--- config.mk ---
export PLATFORM = ihp-sg13g2
export DESIGN_NAME = riscv_mc_controller
export DESIGN_NICKNAME = d
export VERILOG_FILES = /design/src/rtl/riscv_mc_pkg.sv /design/src/rtl/riscv_mc_alu_dec.sv /design/src/rtl/riscv_mc_controller.sv
export SDC_FILE = /design/constraint.sdc
export NUM_CORES = 1
export LEC_CHECK = 0
export ABC_AREA = 1
export BUFFER_PORTS_ARGS = -buffer_cell sg13g2_buf_2
export CORE_AREA = 24 24 90 93
export DETAILED_ROUTE_END_ITERATION = 12
export DIE_AREA = 0 0 114 117
export PLACE_DENSITY = 0.85
export SLEW_MARGIN = 20
export SYNTH_ARGS = -nofsm -noshare
export SYNTH_HDL_FRONTEND = slang
export SYNTH_SLANG_ARGS = --single-unit
--- constraint.sdc ---
create_clock -name clk -period 2.9 [get_ports clk]
set_clock_uncertainty 0.15 [all_clocks]
set_input_delay 0.58 -clock clk [delete_from_list [all_inputs] [get_ports clk]]
set_output_delay 0.58 -clock clk [all_outputs]
set_load 0.03 [all_outputs]
--- src/rtl/riscv_mc_pkg.sv ---
// Shared encodings for the multi-cycle RV32I control FSM: states, opcodes,
// ALU operations, immediate formats and datapath mux selects.
package riscv_mc_pkg;

    typedef enum logic [4:0] {
        S_IDLE,
        S_FETCH,
        S_DECODE,
        S_MEMADR,
        S_MEMREAD,
        S_MEMWRITE,
        S_MEMWB,
        S_EXECR,
        S_EXECI,
        S_ALUWB,
        S_LUI,
        S_BRANCH,
        S_JAL,
        S_JALR,
        S_JALRLNK,
        S_HALT,
        S_TRAP
    } state_t;

    typedef enum logic [1:0] {
        ALUOP_ADD   = 2'b00,
        ALUOP_SUB   = 2'b01,
        ALUOP_FUNCT = 2'b10
    } aluop_t;

    localparam logic [6:0] OP_LOAD   = 7'b0000011;
    localparam logic [6:0] OP_STORE  = 7'b0100011;
    localparam logic [6:0] OP_RTYPE  = 7'b0110011;
    localparam logic [6:0] OP_ITYPE  = 7'b0010011;
    localparam logic [6:0] OP_BRANCH = 7'b1100011;
    localparam logic [6:0] OP_JAL    = 7'b1101111;
    localparam logic [6:0] OP_JALR   = 7'b1100111;
    localparam logic [6:0] OP_LUI    = 7'b0110111;
    localparam logic [6:0] OP_AUIPC  = 7'b0010111;
    localparam logic [6:0] OP_SYSTEM = 7'b1110011;

    localparam logic [3:0] ALU_ADD  = 4'd0;
    localparam logic [3:0] ALU_SUB  = 4'd1;
    localparam logic [3:0] ALU_AND  = 4'd2;
    localparam logic [3:0] ALU_OR   = 4'd3;
    localparam logic [3:0] ALU_XOR  = 4'd4;
    localparam logic [3:0] ALU_SLT  = 4'd5;
    localparam logic [3:0] ALU_SLTU = 4'd6;
    localparam logic [3:0] ALU_SLL  = 4'd7;
    localparam logic [3:0] ALU_SRL  = 4'd8;
    localparam logic [3:0] ALU_SRA  = 4'd9;

    localparam logic [2:0] IMM_I = 3'b000;
    localparam logic [2:0] IMM_S = 3'b001;
    localparam logic [2:0] IMM_B = 3'b010;
    localparam logic [2:0] IMM_J = 3'b011;
    localparam logic [2:0] IMM_U = 3'b100;

    localparam logic [1:0] SRCA_PC    = 2'b00;
    localparam logic [1:0] SRCA_OLDPC = 2'b01;
    localparam logic [1:0] SRCA_RS1   = 2'b10;
    localparam logic [1:0] SRCA_ZERO  = 2'b11;

    localparam logic [1:0] SRCB_RS2  = 2'b00;
    localparam logic [1:0] SRCB_IMM  = 2'b01;
    localparam logic [1:0] SRCB_FOUR = 2'b10;

    localparam logic [1:0] RES_ALUOUT    = 2'b00;
    localparam logic [1:0] RES_MEMDATA   = 2'b01;
    localparam logic [1:0] RES_ALURESULT = 2'b10;

    function automatic logic [2:0] imm_src_of(input logic [6:0] op);
        case (op)
            OP_STORE:          return IMM_S;
            OP_BRANCH:         return IMM_B;
            OP_JAL:            return IMM_J;
            OP_LUI, OP_AUIPC:  return IMM_U;
            default:           return IMM_I;
        endcase
    endfunction

endpackage

--- src/rtl/riscv_mc_alu_dec.sv ---
// ALU operation decoder: maps the FSM's ALU request plus funct fields to an
// ALUControl code and flags funct combinations that are not valid RV32I.
module riscv_mc_alu_dec
    import riscv_mc_pkg::*;
(
    input  logic [6:0] op,
    input  logic [2:0] funct3,
    input  logic       funct7b5,
    input  aluop_t     aluop,
    output logic [3:0] alu_control,
    output logic       illegal_f
);

    logic is_rtype;
    logic is_itype;
    logic [3:0] funct_ctl;

    always_comb begin
        is_rtype = (op == OP_RTYPE);
        is_itype = (op == OP_ITYPE);

        // funct7b5 is part of the immediate for most I-type ops; only SRAI uses it
        case (funct3)
            3'b000:  funct_ctl = (is_rtype && funct7b5) ? ALU_SUB : ALU_ADD;
            3'b001:  funct_ctl = ALU_SLL;
            3'b010:  funct_ctl = ALU_SLT;
            3'b011:  funct_ctl = ALU_SLTU;
            3'b100:  funct_ctl = ALU_XOR;
            3'b101:  funct_ctl = funct7b5 ? ALU_SRA : ALU_SRL;
            3'b110:  funct_ctl = ALU_OR;
            default: funct_ctl = ALU_AND;
        endcase

        illegal_f = 1'b0;
        if (is_rtype && funct7b5 && (funct3 != 3'b000) && (funct3 != 3'b101))
            illegal_f = 1'b1;
        if (is_itype && funct7b5 && (funct3 == 3'b001))
            illegal_f = 1'b1;

        case (aluop)
            ALUOP_SUB:   alu_control = ALU_SUB;
            ALUOP_FUNCT: alu_control = funct_ctl;
            default:     alu_control = ALU_ADD;
        endcase
    end

endmodule

--- src/rtl/riscv_mc_controller.sv ---
// Main control FSM of the multi-cycle RV32I core: sequences each instruction
// through a shared ALU and unified memory, with halt, illegal trap and bus watchdog.
module riscv_mc_controller
    import riscv_mc_pkg::*;
#(
    parameter int MEM_TIMEOUT = 256,
    parameter bit EN_HALT     = 1'b1
) (
    input  logic       clk,
    input  logic       reset,
    input  logic [6:0] op,
    input  logic [2:0] funct3,
    input  logic       funct7b5,
    input  logic       Zero,
    input  logic       Lt,
    input  logic       LtU,
    input  logic       mem_ready,
    output logic       mem_req,
    output logic       mem_we,
    output logic       AdrSrc,
    output logic       IRWrite,
    output logic       PCWrite,
    output logic       RegWrite,
    output logic [1:0] ALUSrcA,
    output logic [1:0] ALUSrcB,
    output logic [1:0] ResultSrc,
    output logic [2:0] ImmSrc,
    output logic [3:0] ALUControl,
    output logic       halted,
    output logic       illegal,
    output logic       bus_err
);

    localparam int WD_W = (MEM_TIMEOUT > 0) ? $clog2(MEM_TIMEOUT + 1) : 1;
    localparam logic [WD_W-1:0] WD_LAST = (MEM_TIMEOUT > 0) ? WD_W'(MEM_TIMEOUT - 1) : '0;

    state_t          state_q, state_d;
    logic [WD_W-1:0] wd_q, wd_d;
    logic            illegal_q, illegal_d;
    logic            bus_err_q, bus_err_d;

    aluop_t          aluop;
    logic [3:0]      alu_control;
    logic            illegal_f;
    logic            wd_expire;
    logic            branch_taken;
    logic            branch_bad;

    riscv_mc_alu_dec u_alu_dec (
        .op          (op),
        .funct3      (funct3),
        .funct7b5    (funct7b5),
        .aluop       (aluop),
        .alu_control (alu_control),
        .illegal_f   (illegal_f)
    );

    always_ff @(posedge clk or negedge reset) begin
        if (!reset) begin
            state_q   <= S_IDLE;
            wd_q      <= '0;
            illegal_q <= 1'b0;
            bus_err_q <= 1'b0;
        end else begin
            state_q   <= state_d;
            wd_q      <= wd_d;
            illegal_q <= illegal_d;
            bus_err_q <= bus_err_d;
        end
    end

    always_comb begin
        case (funct3)
            3'b000:  branch_taken = Zero;
            3'b001:  branch_taken = !Zero;
            3'b100:  branch_taken = Lt;
            3'b101:  branch_taken = !Lt;
            3'b110:  branch_taken = LtU;
            3'b111:  branch_taken = !LtU;
            default: branch_taken = 1'b0;
        endcase
        branch_bad = (funct3 == 3'b010) || (funct3 == 3'b011);
        wd_expire  = (MEM_TIMEOUT != 0) && mem_req && !mem_ready && (wd_q == WD_LAST);
    end

    // Next-state, watchdog and sticky-flag logic
    always_comb begin
        state_d = state_q;
        case (state_q)
            S_IDLE:     state_d = S_FETCH;
            S_FETCH:    if (mem_ready) state_d = S_DECODE;
            S_DECODE: begin
                case (op)
                    OP_LOAD, OP_STORE: state_d = S_MEMADR;
                    OP_RTYPE:          state_d = illegal_f ? S_TRAP : S_EXECR;
                    OP_ITYPE:          state_d = illegal_f ? S_TRAP : S_EXECI;
                    OP_BRANCH:         state_d = S_BRANCH;
                    OP_JAL:            state_d = S_JAL;
                    OP_JALR:           state_d = S_JALR;
                    OP_LUI:            state_d = S_LUI;
                    OP_AUIPC:          state_d = S_ALUWB;
                    OP_SYSTEM:         state_d = EN_HALT ? S_HALT : S_TRAP;
                    default:           state_d = S_TRAP;
                endcase
            end
            S_MEMADR:   state_d = (op == OP_STORE) ? S_MEMWRITE : S_MEMREAD;
            S_MEMREAD:  if (mem_ready) state_d = S_MEMWB;
            S_MEMWRITE: if (mem_ready) state_d = S_FETCH;
            S_MEMWB:    state_d = S_FETCH;
            S_EXECR:    state_d = S_ALUWB;
            S_EXECI:    state_d = S_ALUWB;
            S_LUI:      state_d = S_ALUWB;
            S_ALUWB:    state_d = S_FETCH;
            S_BRANCH:   state_d = branch_bad ? S_TRAP : S_FETCH;
            S_JAL:      state_d = S_ALUWB;
            S_JALR:     state_d = S_JALRLNK;
            S_JALRLNK:  state_d = S_ALUWB;
            S_HALT:     state_d = S_HALT;
            S_TRAP:     state_d = S_TRAP;
            default:    state_d = S_IDLE;
        endcase
        if (wd_expire)
            state_d = S_TRAP;

        wd_d = '0;
        if ((MEM_TIMEOUT != 0) && mem_req && !mem_ready && (state_d == state_q))
            wd_d = wd_q + 1'b1;

        illegal_d = illegal_q | ((state_d == S_TRAP) && (state_q != S_TRAP) && !wd_expire);
        bus_err_d = bus_err_q | wd_expire;
    end

    // Datapath controls decoded from the current state
    always_comb begin
        mem_req   = 1'b0;
        mem_we    = 1'b0;
        AdrSrc    = 1'b0;
        IRWrite   = 1'b0;
        PCWrite   = 1'b0;
        RegWrite  = 1'b0;
        ALUSrcA   = SRCA_PC;
        ALUSrcB   = SRCB_RS2;
        ResultSrc = RES_ALUOUT;
        aluop     = ALUOP_ADD;
        case (state_q)
            S_FETCH: begin
                mem_req   = 1'b1;
                ALUSrcB   = SRCB_FOUR;
                ResultSrc = RES_ALURESULT;
                IRWrite   = mem_ready;
                PCWrite   = mem_ready;
            end
            S_DECODE: begin
                ALUSrcA = SRCA_OLDPC;
                ALUSrcB = SRCB_IMM;
            end
            S_MEMADR: begin
                ALUSrcA = SRCA_RS1;
                ALUSrcB = SRCB_IMM;
            end
            S_MEMREAD: begin
                mem_req = 1'b1;
                AdrSrc  = 1'b1;
            end
            S_MEMWRITE: begin
                mem_req = 1'b1;
                mem_we  = 1'b1;
                AdrSrc  = 1'b1;
            end
            S_MEMWB: begin
                ResultSrc = RES_MEMDATA;
                RegWrite  = 1'b1;
            end
            S_EXECR: begin
                ALUSrcA = SRCA_RS1;
                aluop   = ALUOP_FUNCT;
            end
            S_EXECI: begin
                ALUSrcA = SRCA_RS1;
                ALUSrcB = SRCB_IMM;
                aluop   = ALUOP_FUNCT;
            end
            S_ALUWB:    RegWrite = 1'b1;
            S_LUI: begin
                ALUSrcA = SRCA_ZERO;
                ALUSrcB = SRCB_IMM;
            end
            S_BRANCH: begin
                ALUSrcA = SRCA_RS1;
                aluop   = ALUOP_SUB;
                PCWrite = branch_taken && !branch_bad;
            end
            S_JAL: begin
                ALUSrcA = SRCA_OLDPC;
                ALUSrcB = SRCB_FOUR;
                PCWrite = 1'b1;
            end
            S_JALR: begin
                ALUSrcA   = SRCA_RS1;
                ALUSrcB   = SRCB_IMM;
                ResultSrc = RES_ALURESULT;
                PCWrite   = 1'b1;
            end
            S_JALRLNK: begin
                ALUSrcA = SRCA_OLDPC;
                ALUSrcB = SRCB_FOUR;
            end
            default: ;
        endcase
    end

    assign ALUControl = alu_control;
    assign ImmSrc     = (state_q == S_IDLE) ? IMM_I : imm_src_of(op);
    assign halted     = (state_q == S_HALT);
    assign illegal    = illegal_q;
    assign bus_err    = bus_err_q;

endmodule

==> results.sh <==
export IMPL_outcome="finished, final reports clean"
export IMPL_drv_cap=0
export IMPL_yosys_area_top_type="dfrbpq_1"
export IMPL_cts_num_sinks=16
export IMPL_cts_made_buffers=5
export IMPL_startpoint_type="input port"
export IMPL_cts_setup_buffers=0
export IMPL_setup_tns_ns=0
export IMPL_relSlewSlack=0.908
export IMPL_ios=39
export IMPL_drive_gt1_frac=0.315
export IMPL_yosysUniqueCellTypes=28
export IMPL_cts_tree="done"
export IMPL_syn_nets=219
export IMPL_ys_ff_latch=16
export IMPL_dp_cells=243
export IMPL_fmax_mhz=489
export IMPL_die_h_um=117
export IMPL_end_kind="primary output"
export IMPL_syn_area_per_cell_um2=12.2
export IMPL_grt_use_metal4=0
export IMPL_cts_max_path_buffers=2
export IMPL_ir_drop_mv=2.26
export IMPL_grt_use_total=0.0526
export IMPL_n_antenna_cell=0
export IMPL_grt_max_degree=8
export IMPL_metal3_usage=0.0939
export IMPL_die_area_mm2=0.0133
export IMPL_path_max_fanout=7
export IMPL_holdBufCountCts=0
export IMPL_drtAntennaViolNets=0
export IMPL_netlist_area_mm2=0.00246
export IMPL_first_pass_iters=4
export IMPL_overflow=0
export IMPL_final_cells=248
export IMPL_critical_path_class="in -> out"
export IMPL_core_area_mm2=0.00423
export IMPL_fin_ws_ns=0.857
export IMPL_postCtsResizedCells=0
export IMPL_gp_congestion=0.501
export IMPL_drtIter0Drc=77
export IMPL_dp_slack_ns=0.867
export IMPL_min_path_type="reg -> reg"
export IMPL_drt_total_wl_um=4940
export IMPL_cp_required_ns=2.17
export IMPL_min_path_cells=1
export IMPL_hold_viol=0
export IMPL_num_rows=17
export IMPL_clockRootBuffer="buf_2"
export IMPL_synthTopCellsByCount="nand2_1 (28), inv_1 (24), nor2_1 (20)"
export IMPL_grt_pass1_wl_um=8140
export IMPL_nWellTaps=0
export IMPL_synth_top_area_frac=0.319
export IMPL_start_util=0.582
export IMPL_wl_metal2_um=2550
export IMPL_wire_per_inst_um=19.9
export IMPL_ys_flop_type="dfrbpq_1"
export IMPL_rsz0062_at_grt="false"
export IMPL_maxSlewViolCount=0
export IMPL_setup_viol=0
export IMPL_antenna_found_initial=0
export IMPL_busiest_layer="Metal2"
export IMPL_min_period_over_period=0.705
export IMPL_cp_data_arrival_time_ns=1.31
export IMPL_fp_dieW_um=114
export IMPL_r2r_cells=12
export IMPL_wl_metal4_um=38
export IMPL_synth_warnings=1
export IMPL_cts_htree_levels=2
export IMPL_insertion_delay_ns=0.17
export IMPL_route_vias_total=1383
export IMPL_remaining_drc_errors=0
export IMPL_drv_fanout=0
export IMPL_yosysMostFrequentCell="nand2_1"
export IMPL_syn_to_final_growth_pct=16.1
export IMPL_worst_slew_pin_slew_ns=0.231
export IMPL_portBuffers=38
export IMPL_clk_pin_slew_worst_paths_ns=0.04
export IMPL_total_power_uw=919
export IMPL_yosysSeqAreaShare=0.319
export IMPL_syn_instance_count=202
export IMPL_wl_metal3_um=2350
export IMPL_grt_pass1_vias=1490
export IMPL_via_per_inst=5.58
export IMPL_synth_area_leaders="dfrbpq_1 (32%), nand2_1 (8.3%), nand3_1 (5.9%)"
export IMPL_power_density_mw_per_mm2=322
export IMPL_leakage_uw=0.0970
export IMPL_dpl_hpwl_um=4250
export IMPL_finalCriticalPeriod_ns=2.04
export IMPL_grt_metal2_usage=0.119
export IMPL_nNetsFinal=267
[per-stage QoR]
stage / hold WS [ns] / instance area (µm²) / utilization
after floorplan: 0.173 / 2460 / -
after global placement: 0.136 / 2810 / 0.665
after detailed placement: 0.139 / 2810 / 0.665
after CTS: 0.154 / 2860 / 0.676
after global routing: 0.165 / 2860 / 0.676
final: 0.148 / 2860 / 0.676
[logic make-up after synthesis]
logic type      synth area share
simple gates               0.451
buf+inv                   0.0833
compound gates            0.0995
flops                      0.319
xor+xnor                  0.0472
[layout by cell type, fill, tap and decap left out, types with 5 or more instances in the layout]
cell,count
inv_1,24
nor2b_1,11
nand3_1,16
nor2b_2,6
nor2_2,5
dfrbpq_1,16
nor2_1,20
nand2_2,12
nand2_1,28
nor3_1,6
a21oi_1,14
buf_2,43
inv_2,7
o21ai_1,6
[power by group]
part           total, µW  internal, µW  switching [µW]
combinational        459           153             306
clock               75.7          34.0            41.7
sequential           384           354            30.0
total                919           541             378
[flip-flops by register name, summed over array words and instances (netlist names)]
name     flops
wd_q         9
state_q      5
bus_err      1
illegal      1
[worst paths after layout]
check | to | slack (ns) | from
max | PCWrite | 0.86 | funct3[2]
min | bus_err$_DFF_PN0_ | 0.15 | bus_err$_DFF_PN0_
max reg2reg | wd_q[7]$_DFF_PN0_ | 1.19 | state_q[0]$_DFF_PN0_
min reg2reg | bus_err$_DFF_PN0_ | 0.15 | bus_err$_DFF_PN0_
max in group asynchronous | state_q[0]$_DFF_PN0_ | 1.70 | reset
min in group asynchronous | state_q[1]$_DFF_PN0_ | 0.47 | reset
[critical path, cell delays in order]
cell and delay, ns:
buf_2 0.10, inv_1 0.06, nand2_1 0.10, nor3_1 0.10, a21oi_1 0.05, nand3_1 0.05
a21oi_1 0.07, o21ai_1 0.05, buf_2 0.14
[area by class of cell]
class	instances	area, µm²
clock buffer	5	45.4
inverter	31	181
sequential	16	784
multi-input combinational	154	1470
timing repair buffer	42	374
fill	246	1370
[metal layers]
| layer | vias to the layer above | share of wire |
|---|---|---|
| Metal5 | - | 0 |
| Metal1 | 751 | - |
| Metal4 | 0 | 0.0077 |
| Metal2 | 617 | 0.52 |
| Metal3 | 15 | 0.48 |
(Power assumes the default switching activity.)
